**src/rtl/lane_serializer_8.sv**
```systemverilog
// lane_serializer_8: walks the lanes flagged in a mask in ascending order.
// For each lane it steers the external 8:1 lane mux, registers the selected
// lane and offers it on a valid/ready stream. A one-cycle done pulse closes
// every drain, including one started with an empty mask.
module lane_serializer_8 #(
    parameter int N = 32
) (
    input  logic         clk,
    input  logic         rst,
    input  logic         start,
    input  logic [7:0]   lane_mask,
    output logic [2:0]   mux_sel,
    output logic         mux_en,
    input  logic [N-1:0] mux_o,
    output logic [N-1:0] out_data,
    output logic [2:0]   out_lane,
    output logic         out_last,
    output logic         out_valid,
    input  logic         out_ready,
    output logic         busy,
    output logic         done
);

    typedef enum logic [1:0] {
        IDLE = 2'd0,
        LOAD = 2'd1,
        WAIT = 2'd2,
        DONE = 2'd3
    } state_t;

    state_t     state;
    logic [7:0] pending;    // lanes still to be emitted in this drain
    logic [7:0] remaining;  // pending once the current lane is retired

    // Index of the lowest set bit; only called with a nonzero mask.
    function automatic logic [2:0] lowest_set(input logic [7:0] m);
        logic [2:0] r;
        r = 3'd0;
        for (int i = 7; i >= 0; i--) begin
            if (m[i]) r = 3'(i);
        end
        return r;
    endfunction

    // mux_sel doubles as the current lane index, so the mux select is
    // always a register and never depends on mux_o.
    assign remaining = pending & ~(8'd1 << mux_sel);

    // Drain FSM with all outputs registered alongside the state.
    always_ff @(posedge clk) begin
        if (rst) begin
            state     <= IDLE;
            pending   <= 8'd0;
            mux_sel   <= 3'd0;
            mux_en    <= 1'b0;
            out_data  <= '0;
            out_lane  <= 3'd0;
            out_last  <= 1'b0;
            out_valid <= 1'b0;
            busy      <= 1'b0;
            done      <= 1'b0;
        end else begin
            // NOTE: non-blocking assignments everywhere here, so every branch
            // reads the pre-edge values of pending/mux_sel, never updated ones.
            case (state)
                IDLE: begin
                    done <= 1'b0;
                    if (start) begin
                        pending <= lane_mask;
                        if (lane_mask != 8'd0) begin
                            mux_sel <= lowest_set(lane_mask);
                            mux_en  <= 1'b1;
                            busy    <= 1'b1;
                            state   <= LOAD;
                        end else begin
                            done  <= 1'b1;
                            state <= DONE;
                        end
                    end
                end
                LOAD: begin
                    out_data  <= mux_o;
                    out_lane  <= mux_sel;
                    out_last  <= (remaining == 8'd0);
                    out_valid <= 1'b1;
                    mux_en    <= 1'b0;
                    state     <= WAIT;
                end
                WAIT: begin
                    if (out_valid && out_ready) begin
                        out_valid <= 1'b0;
                        pending   <= remaining;
                        if (remaining != 8'd0) begin
                            mux_sel <= lowest_set(remaining);
                            mux_en  <= 1'b1;
                            state   <= LOAD;
                        end else begin
                            mux_sel <= 3'd0;
                            busy    <= 1'b0;
                            done    <= 1'b1;
                            state   <= DONE;
                        end
                    end
                end
                DONE: begin
                    done  <= 1'b0;
                    state <= IDLE;
                end
                default: state <= IDLE;
            endcase
        end
    end

endmodule

```
**config.mk**
```make
export PLATFORM = ihp-sg13g2
export DESIGN_NAME = lane_serializer_8
export DESIGN_NICKNAME = d
export VERILOG_FILES = /design/src/rtl/lane_serializer_8.sv
export SDC_FILE = /design/constraint.sdc
export NUM_CORES = 1
export LEC_CHECK = 0
export ABC_AREA = 1
export BUFFER_PORTS_ARGS = -buffer_cell sg13g2_buf_2
export CAP_MARGIN = 20
export CELL_PAD_IN_SITES_DETAIL_PLACEMENT = 2
export CELL_PAD_IN_SITES_GLOBAL_PLACEMENT = 2
export CORE_MARGIN = 20
export CORE_UTILIZATION = 34
export CTS_BUF_LIST = sg13g2_buf_16
export DETAILED_ROUTE_END_ITERATION = 10
export PLACE_DENSITY = 0.93
export SLEW_MARGIN = 40
export SYNTH_ARGS = -nofsm -noshare
export SYNTH_HDL_FRONTEND = slang
export SYNTH_SLANG_ARGS = --single-unit
```
**constraint.sdc**
```tcl
create_clock -name clk -period 2.5 [get_ports clk]
set_clock_uncertainty 0.2 [all_clocks]
set_input_delay 0.125 -clock clk [delete_from_list [all_inputs] [get_ports clk]]
set_output_delay 0.125 -clock clk [all_outputs]
set_load 0.1 [all_outputs]
```
### After elaboration in Yosys (flattened, before gate mapping)

Index checks and enable logic that the tools add are counted.

| cells by class | value |
|---|---|
| eq/ne operators | 8 |
| reduce and logical (&&, ||, !) cells | 16 |
| shift-type cells | 1 |
| bitwise logic cells | 2 |
| multiplexer cells | 44 |

Operator list:

| kind | count |
|---|---|
| $mux 3 | 20 |
| $mux 8 | 2 |
| $pmux 8 s2 | 1 |
| $reduce_bool 8->1 | 2 |
| $mux 1 | 11 |
| $ne 2x2->1 const B | 5 |
| $reduce_and 5->1 | 2 |
| $and 8x8->8 | 1 |
| $logic_not 8->1 | 1 |
| $mux 2 | 4 |
| $not 8->8 | 1 |
| $pmux 2 s4 | 1 |
| $shl 1x3->8 const A | 1 |
| $pmux 1 s3 | 2 |
| $pmux 3 s2 | 1 |
| $reduce_and 3->1 | 2 |
| $reduce_bool 3->1 | 2 |
| $eq 2x2->1 const B | 2 |
| $pmux 1 s2 | 2 |
| $reduce_and 2->1 | 2 |
| $reduce_and 4->1 | 1 |
| $reduce_bool 2->1 | 2 |
| $eq 2x1->1 const B | 1 |
| $logic_not 2->1 | 1 |
| $logic_and 1x1->1 | 1 |

| word-level totals | value |
|---|---|
| bits of input ports | 44 |
| register bits | 53 |
| logic and storage cells | 81 |
| output and inout port bits | 43 |

### Logic depth before layout (Yosys ltp)

Gate-level depths: netlist of run 1.

| depth | value |
|---|---|
| word-level depth | 14 |
| mapped depth | 11 |
| gate-level depth less buffers | 11 |

### Worst setup path after synthesis of run 1

Ideal clock, no wire load.

| timing | value |
|---|---|
| kind | register to register |
| start point | register mux_sel[1] |
| end point | register state[1] |
| clock period less this slack | 1551 ps |
| arrival time | 1227 ps |
| stages on the path, launching flop included | 11 |
| library setup time | 125 ps |
| required time | 2175 ps |
| buffers on the path | 0 |
| setup slack | 949 ps |
| cell sequence | dfrbpq_1 -> nand2_2 -> o21ai_1 -> inv_2 -> nor2_2 -> nand2_2 -> nor2_2 -> nand2_2 -> nand2_1 -> nand2_2 -> a21oi_2 |

| between the ends | value |
|---|---|
| longest elaborated chain between the ends | 7 |

RTL lines:

| item | RTL line | source |
|---|---|---|
| from (decl) | 12 | `output logic [2:0] mux_sel,` |
| from (signal assigned) | 71 | `mux_sel <= lowest_set(lane_mask);` |
| from (signal assigned) | 94 | `mux_sel <= lowest_set(remaining);` |
| $shl 1x3->8 | 47 | `assign remaining = pending & ~(8'd1 << mux_sel);` |
| $not 8->8 | 47 |  |
| $and 8x8->8 | 47 |  |
| $reduce_bool 8->1 | 93 | `if (remaining != 8'd0) begin` |
| $mux 2 | 93 |  |
| $mux 2 | 90 | `if (out_valid && out_ready) begin` |
| $pmux 2 s4 | 65 | `case (state)` |
| to (signal assigned) | 74 | `state <= LOAD;` |
| to (signal assigned) | 96 | `state <= LOAD;` |
| to (signal assigned) | 101 | `state <= DONE;` |
| to (decl) | 31 | `state_t state;` |

Every way passes these cells. The select of a mux whose other input is x is not followed.
A chain may end at the register's enable or synchronous reset.

### Final worst setup path of run 1

| timing | value |
|---|---|
| start point | register state[0] |
| end point | register out_data[28] |

| between the ends | value |
|---|---|
| longest elaborated chain between the ends | 1 |

RTL lines:

| item | RTL line | source |
|---|---|---|
| from (signal assigned) | 52 | `state <= IDLE;` |
| from (signal assigned) | 74 |  |
| from (signal assigned) | 77 | `state <= DONE;` |
| $eq 2x1->1 | 65 |  |
| to (signal assigned) | 82 | `out_data <= mux_o;` |
| to (decl) | 15 | `output logic [N-1:0] out_data,` |

Every way passes these cells.

==> run metrics, run 1 <==
f_max=574 MHz; router iterations before antenna repair=4; layout cell share with drive strength beyond 1=23.9%; leading area contributor after synthesis=dfrbpq_1; min-delay worst type=in -> reg; Syn. warnings=1; clock share of power=32.3%; sequential share of the synthesized area=55.5%; pins over their fanout limit=0; Worst-Margin Slew=0.263 ns; most instantiated cells after synthesis=nand2_1, inv_1, dfrbpq_1, o21ai_1, a21oi_1; via count=2805; post-CTS resize count=0; Worst IR Drop VDD=6.59 mV; Data arrival, critical path=1.56 ns; most numerous cell in the Yosys netlist=nand2_1; status=complete, no violations; Comb power frac=17.3%; fillcell total=858; Skew-Pair Late Insertion Delay=0.16 ns; TritonCTS clock tree=done; vias in the first global route=3003; Synth top area share=55.5%; I/O Buffers=86; placed cell area=5850 µm²; Root Buffer=buf_16; tapcell count=0; initial antenna violation count=0; layout overhead on the synthesized area=45.7%; first-pass GRT wire length=24400 µm; Pwr per Cell Area=366 nW/µm²; net load switching power=0.627 mW; final period utilization=69.7%; grt total ovfl=0; Synth Flop Type=dfrbpq_1; die height=157 µm; top-level I/O count=87; P_leak=441 nW; #FFs+latches synth=53; postcts setup bufs=0; post-DR wirelength/cell=33.8 µm; Rows=30; CP startpoint kind=flop; total CTS buffers=9; full die area=24700 µm²; unrepaired setup endpoints after global routing=no; Avg Inst Size Synth=14.8 µm²; Worst EP required=2.32 ns; post-route cell area=6810 µm²; Sink Count=53; CP Max Fanout=8; Sw Ratio=25.1%; Multi-input gate area=1630 µm²; max-capacitance violation count=0; DRC=0; Antenna Violating Nets Remaining=0; H-tree levels=3; largest net degree at the start of global routing=9; routed wire length=17000 µm; clock transition at the registers of the reported paths=0.03 ns; Setup-failing EPs final=0; minimum clock period=1.74 ns; Rel. slew slack=89.5%; Int Power=1.87 mW; sequential cell area=2600 µm²; CP Capture Type=flop; Final TNS setup=0 ns; gr usage total=9.38%; Syn Inst Count=316; Reg power frac=50.4%; Core Area=13300 µm²; Nets=545; Util after Layout=51.3%; post-detail-place hpwl=10200 µm; Vias/cell=5.59; clock tree buffer depth=2; Setup CP Type=reg -> reg; mapped cell area=4680 µm²; Yosys cell types=21; final count of pins violating max slew=0; GPL Wtd Cong=0.485; Starting Density=35.2%; final hold vios=0; synth top area cells=dfrbpq_1, nand2_1, o21ai_1; Antenna Cells=0; Die Width=157 µm; DR iter-0 viols=120
-- power groups by stage --
stage	Clock [mW]	Combinational, mW	Sequential, mW
finish	0.806	0.432	1.26
floorplan	0	0.126	1.40
global route	0.847	0.460	1.26
detailed placement	0	0.375	1.26
global placement	0	0.365	1.26
CTS	0.798	0.414	1.25
-- path summary, 6_finish.rpt --
| check | from | slack [ns] | cells past startpoint | to |
|---|---|---|---|---|
| setup / recovery | state[0] | 0.76 | 9 | out_data[28] |
| hold / removal | lane_mask[1] | 0.03 | 3 | pending[1] |
| setup reg to reg | state[0] | 0.76 | 9 | out_data[28] |
| hold reg to reg | out_lane[2] | 0.10 | 2 | out_lane[2] |
-- placed cells by master, fill, tap and decap left out, drive strengths merged --
cell type / Yosys / final
inv: 65 / 68
a221oi: 5 / 5
o21ai: 50 / 50
nor3: 2 / 2
nand2b: 2 / 2
dfrbpq: 53 / 53
tiehi: 1 / 53
a21oi: 25 / 25
and3: 1 / 1
nand2: 70 / 70
nand3: 5 / 5
dlygate4sd3: 0 / 33
nor2: 25 / 25
nor2b: 1 / 1
buf: 10 / 108
nand4: 1 / 1
-- layout make-up --
class,count,area share (%)
flip-flops and latches,53,38.1
multi-input cells,187,23.9
repair buffers,132,20.7
clock buffers,9,5.99
tie cells,53,5.65
inverters,65,5.35
clock inverters,3,0.240
-- sequential cells by signal, summed over array words and instances (netlist names), 2 cells and up --
signal and cells:
out_data 32, state 2, out_lane 3, mux_sel 3, pending 8
-- routing by layer --
layer | track usage [%] | part of all wire, % | wire, µm | vias up
Metal1 | - | - | - | 1350
Metal2 | 27.3 | 62 | 10500 | 1404
Metal3 | 12.1 | 37 | 6190 | 51
Metal4 | 0 | 1.8 | 313 | 0
Metal5 | 0 | 0 | 0 | -
-- what timing repair did --
| item | 4_1_cts | 5_1_grt |
|---|---|---|
| setup endpoints to repair | 0 | 0 |
| hold buffers | 33 | 0 |
| endpoints found under the hold margin | 33 | 0 |
-- worst max-delay path: stages, from the launching register on --
cell and delay, ns:
dfrbpq_1 0.23, inv_1 0.05, nor2_1 0.13, inv_1 0.13, nor2_2 0.10, buf_1 0.19
buf_1 0.18, buf_1 0.21, nand2_1 0.10, o21ai_1 0.08
-- metrics by stage --
| step | instances | hold WS (ns) | power [mW] | setup WS, ns |
|---|---|---|---|---|
| finish | 502 | 0.0256 | 2.50 | 0.759 |
| global route | 502 | 0.0305 | 2.57 | 0.648 |
| global placement | 457 | 0.0806 | 1.62 | 1.03 |
| detailed placement | 457 | 0.0886 | 1.63 | 0.927 |
| floorplan | 368 | 0.0244 | 1.53 | 0.949 |
| CTS | 502 | 0.00525 | 2.46 | 0.838 |
-- cell families after synthesis --
logic type      share of synthesized area [%]
other cells                             0.155
compound gates                           16.2
buf+inv                                  9.50
simple gates                             18.6
flops                                    55.5
Note: power is estimated with default switching activity, not from simulation.
==> run 2: changes to the inputs <==
- CORE_UTILIZATION: 34 -> 32
- PLACE_DENSITY: 0.93 -> 0.88
- clock period: 2.5 -> 1.75 ns (I/O delays scaled with it)
==> run metrics, run 2 (synthesis results as in run 1) <==
layout overhead on the synthesized area=48.4% (was 45.7%); total CTS buffers=9 (unchanged); P_leak=485 nW (was 441 nW); Antenna Cells=0 (unchanged); CP startpoint kind=flop (unchanged); router iterations before antenna repair=4 (unchanged); via count=2655 (was 2805); Root Buffer=buf_16 (unchanged); pins over their fanout limit=0 (unchanged); post-DR wirelength/cell=29.7 µm (was 33.8 µm); vias in the first global route=2955 (was 3003); hold_ws=0.0257 ns (was 0.0256 ns); Skew-Pair Late Insertion Delay=0.16 ns (about the same); max reg flops=32 (unchanged); Data arrival, critical path=1.37 ns (was 1.56 ns); Worst EP required=1.58 ns (was 2.32 ns); final count of pins violating max slew=0 (unchanged); status=complete, no violations (unchanged); Final TNS setup=0 ns (unchanged); f_max=647 MHz (was 574 MHz); unrepaired setup endpoints after global routing=no (unchanged); max-capacitance violation count=0 (unchanged); fillcell total=915 (was 858); CP Max Fanout=8 (unchanged); Vias/cell=5.22 (was 5.59); clock tree buffer depth=2 (unchanged); grt total ovfl=0 (unchanged); routed wire length=15100 µm (was 17000 µm); tapcell count=0 (unchanged); post-detail-place hpwl=9900 µm (was 10200 µm); first-pass GRT wire length=22400 µm (was 24400 µm); post-CTS resize count=0 (unchanged); top-level I/O count=87 (unchanged); die height=161 µm (was 157 µm); Sink Count=53 (unchanged); min-delay worst type=in -> reg (unchanged); GPL Wtd Cong=0.538 (was 0.485); Die Width=161 µm (was 157 µm); Worst IR Drop VDD=8.70 mV (was 6.59 mV); CP Capture Type=flop (unchanged); Worst-Margin Slew=0.233 ns (was 0.263 ns); final hold vios=0 (unchanged); Top reg by flops=out_data (unchanged); Rel. slew slack=90.7% (was 89.5%); DRC=0 (unchanged); minimum clock period=1.55 ns (was 1.74 ns); commonest cells after routing, fill and taps aside=buf_2, nand2_1, inv_1 (unchanged); Regs by FF count=out_data x32, pending x8 (unchanged); Setup-failing EPs final=0 (unchanged); gr usage total=7.93% (was 9.38%); Rows=31 (was 30); Hold-fix buffers, CTS=40 (was 33); TritonCTS clock tree=done (unchanged); Setup CP Type=reg -> reg (unchanged); H-tree levels=3 (unchanged); full die area=25900 µm² (was 24700 µm²); clock transition at the registers of the reported paths=0.03 ns (about the same); largest net degree at the start of global routing=9 (unchanged); Nets=552 (was 545); layout cell share with drive strength beyond 1=24.4% (was 23.9%); commonest non-fill, non-tap cell in the layout=buf_2 (unchanged); Starting Density=33.1% (was 35.2%); Pwr per Cell Area=509 nW/µm² (was 366 nW/µm²); initial antenna violation count=0 (unchanged); Antenna Violating Nets Remaining=0 (unchanged); final period utilization=88.3% (was 69.7%); Core Area=14100 µm² (was 13300 µm²); DR iter-0 viols=124 (was 120); postcts setup bufs=0 (unchanged); I/O Buffers=86 (unchanged)
run 2: cell count changes in the layout (fill, tap and decap cells not counted), sizes merged:
| cell | before | now |
|---|---|---|
| dlygate4sd3 | 33 | 40 |
run 2: metrics by stage:
step                      area [µm²]  cells  power (mW)  utilization (%)  setup WS, ns
after floorplan                 5050    368        2.18                -         0.199
after global placement          5860    457        2.32             41.5         0.282
after detailed placement        5860    457        2.34             41.5         0.204
after CTS                       6940    509        3.53             49.2         0.189
after global routing            6940    509        3.66             49.2        0.0405
final                           6940    509        3.53             49.2         0.205
run 2: power breakdown:
group	switching, mW	internal [mW]	total [mW]
logic	0.431	0.174	0.606
clock network	0.381	0.753	1.13
registers	0.0404	1.75	1.79
run 2: cell type report:
cell class	instances	area [µm²]	area share (%)
clock buffers	9	408	5.88
clock inverters	3	16.3	0.235
inverters	65	365	5.25
multi-input cells	187	1630	23.5
flip-flops and latches	53	2600	37.4
tie cells	53	385	5.54
repair buffers	139	1540	22.2
run 2: path summary, 6_finish.rpt:
path / start / to / slack (ns) / depth (start not counted)
setup / recovery: state[0] / out_data[12] / 0.20 / 8
hold / removal: rst / out_data[10] / 0.03 / 4
setup reg to reg: state[0] / out_data[12] / 0.20 / 8
hold reg to reg: done / done / 0.09 / 2
run 2: metal layers:
layer   vias up  global-route usage, %  routed length, µm
Metal5        -                      0                  0
Metal1     1364                      -                  -
Metal3       26                   10.7               5740
Metal2     1265                   22.5               9050
Metal4        0                      0                310
run 2: critical path, stage by stage (launching register included):
cell and delay, ns:
dfrbpq_1 0.22, inv_1 0.05, nor2_1 0.11, inv_1 0.10, nor2_2 0.20, buf_2 0.19
buf_1 0.18, nand2_1 0.10, o21ai_1 0.06
==> run 3: changes to the inputs <==
- CORE_UTILIZATION: 32 -> 29
- PLACE_DENSITY: 0.88 -> 0.85
- RECOVER_POWER: default -> 25
- clock period: 1.75 -> 1.4 ns (I/O delays scaled with it)
==> run metrics, run 3 (synthesis results as in run 1) <==
status=complete, no violations (unchanged); net load switching power=1.08 mW (was 0.853 mW); f_max=730 MHz (was 647 MHz); Pwr per Cell Area=628 nW/µm² (was 509 nW/µm²); Setup-failing EPs final=0 (unchanged); Data arrival, critical path=1.21 ns (was 1.37 ns); Vias/cell=5.02 (was 5.22); Sw Ratio=24.3% (was 24.1%); Setup CP Type=reg -> reg (unchanged); Int Power=3.37 mW (was 2.68 mW); GPL Wtd Cong=0.538 (about the same); fillcell total=1026 (was 915); FF-to-FF path depth=10 (was 8); wl on Metal2=8540 µm (was 9050 µm); Nets=566 (was 552); clock transition at the registers of the reported paths=0.03 ns (about the same); top-level I/O count=87 (unchanged); CP delay by family, top=simple AND/OR/NAND/NOR gates (was buffers and inverters); Regs by FF count=out_data x32, pending x8 (unchanged); Antenna Cells=0 (unchanged); via count=2645 (was 2655); router iterations before antenna repair=4 (unchanged); Root Buffer=buf_16 (unchanged); layout cell share with drive strength beyond 1=22.2% (was 24.4%); CP startpoint kind=flop (unchanged); crit-path cells=nand2_2, o21ai_1, inv_2, nor2_2, nand2_2, nor2_2, nand2_2, nand2_1, nand2_2, a21oi_2 (was inv_1, nor2_1, inv_1, nor2_2, buf_2, buf_1, nand2_1, o21ai_1); DR iter-0 viols=89 (was 124); slowest CP cell=dfrbpq_2 (was dfrbpq_1); DR WL Metal3=5940 µm (was 5740 µm); tapcell count=0 (unchanged); reg2reg end=state[1] (was out_data[12]); post-detail-place hpwl=10200 µm (was 9900 µm); FF-to-FF Start=mux_sel[1] (was state[0]); Final TNS setup=0 ns (unchanged); pins over their fanout limit=0 (unchanged); post-layout power=4.45 mW (was 3.53 mW); CP Capture Type=flop (unchanged); vias in the first global route=2935 (was 2955); Worst-Margin Slew=0.447 ns (was 0.233 ns); total CTS buffers=9 (unchanged); clock tree buffer depth=2 (unchanged); I/O Buffers=86 (unchanged); max reg flops=32 (unchanged); P_leak=549 nW (was 485 nW); Rel. slew slack=82.2% (was 90.7%); grt total ovfl=0 (unchanged); TritonCTS clock tree=done (unchanged); Comb power frac=17.4% (was 17.1%); Skew-Pair Late Insertion Delay=0.16 ns (about the same); Hold Crit Depth=6 (was 4); Rows=32 (was 31); Starting Density=30.5% (was 33.1%); Reg power frac=50.3% (was 50.7%); Metal4 wire len=49 µm (was 310 µm); layout overhead on the synthesized area=51.6% (was 48.4%); Antenna Violating Nets Remaining=0 (unchanged); flop-to-flop setup slack=0.03 ns (was 0.20 ns); gr usage total=6.99% (was 7.93%); routed wire length=14500 µm (was 15100 µm); hold wc startpoint=lane_mask[0] (was rst); Worst EP required=1.24 ns (was 1.58 ns); minimum clock period=1.37 ns (was 1.55 ns); CP Max Fanout=7 (was 8); largest net degree at the start of global routing=9 (unchanged); final count of pins violating max slew=0 (unchanged); final hold vios=0 (unchanged); commonest non-fill, non-tap cell in the layout=buf_2 (unchanged); Sink Count=53 (unchanged); max-capacitance violation count=0 (unchanged); H-tree levels=3 (unchanged); Top reg by flops=out_data (unchanged); min-delay worst type=in -> reg (unchanged); Hold Path End=done (was out_data[10]); clock share of power=32.3% (was 32.1%); delay of the slowest critical-path stage=0.23 ns (was 0.22 ns); full die area=27900 µm² (was 25900 µm²); Multi-input gate area=1650 µm² (was 1630 µm²); post-DR wirelength/cell=27.6 µm (was 29.7 µm); Worst IR Drop VDD=10.1 mV (was 8.70 mV); Die Width=167 µm (was 161 µm); initial antenna violation count=0 (unchanged); Core Area=15300 µm² (was 14100 µm²); first-pass GRT wire length=21800 µm (was 22400 µm); final period utilization=97.8% (was 88.3%); DRC=0 (unchanged); die height=167 µm (was 161 µm); sequential cell area=2600 µm² (about the same); CP dominant cell by count=nand2_2 (was inv_1); commonest cells after routing, fill and taps aside=buf_2, inv_1, nand2_1 (was buf_2, nand2_1, inv_1); Critical path buffers and inverters=1 (was 4)
run 3: changes by cell type in the layout (fill, tap and decap cells not counted), sizes merged:
cell	before	now
inv	68	72
buf	108	121
dlygate4sd3	40	41
run 3: repair_timing:
| action | CTS | global route |
|---|---|---|
| resized for setup | 0 | 7 |
| setup buffers | 0 | 7 |
| endpoints found under the hold margin | 41 | 0 |
| setup endpoints to repair | 0 | 38 |
| hold buffers | 41 | 0 |
run 3: power groups by stage:
stage | registers, mW | clock network, mW | logic (mW)
final | 2.24 | 1.44 | 0.775
after global routing | 2.25 | 1.52 | 0.829
after global placement | 2.25 | 0 | 0.665
after CTS | 2.24 | 1.46 | 0.754
after detailed placement | 2.25 | 0 | 0.678
after floorplan | 2.50 | 0 | 0.225
run 3: layout make-up:
type / instances / share of cell area [%]
sequential: 53 / 36.7
multi-input combinational: 187 / 23.3
timing repair buffer: 153 / 23.0
clock buffer: 9 / 5.76
tie: 53 / 5.43
inverter: 65 / 5.17
clock inverter: 7 / 0.537
run 3: layer usage:
layer	up-vias	part of all wire (%)	global-route usage, %
Metal5	-	0	0
Metal3	14	41	10.4
Metal4	0	0.34	0
Metal2	1237	59	18.6
Metal1	1394	-	-
run 3: worst min-delay path: stages:
cell and delay, ns:
buf_2 0.06, nor2_2 0.04, nand2_1 0.03, nor2_1 0.04
o21ai_1 0.08, a21oi_1 0.05
run 3: per-stage QoR:
step	instances	cell area (µm²)	hold slack, ns	setup WS [ns]	util (%)
floorplan	368	5060	-0.0306	0.0524	-
global placement	463	5920	0.0290	0.110	38.6
detailed placement	463	5920	0.0284	0.0439	38.6
CTS	520	7040	0.0307	0.0203	45.9
global route	527	7090	0.0458	-0.0239	46.2
finish	527	7090	0.0473	0.0304	46.2
run 3: how the worst max path moves through the flow:
stage	startpoint	end	slack [ns]	cells past startpoint
floorplan	mux_sel[1]	state[1]	0.05	10
global placement	state[0]	out_lane[0]	0.11	6
detailed placement	state[0]	out_data[26]	0.04	7
CTS	lane_mask[2]	mux_sel[1]	0.02	10
global route	mux_sel[1]	busy	-0.02	9
finish	mux_sel[1]	state[1]	0.03	10
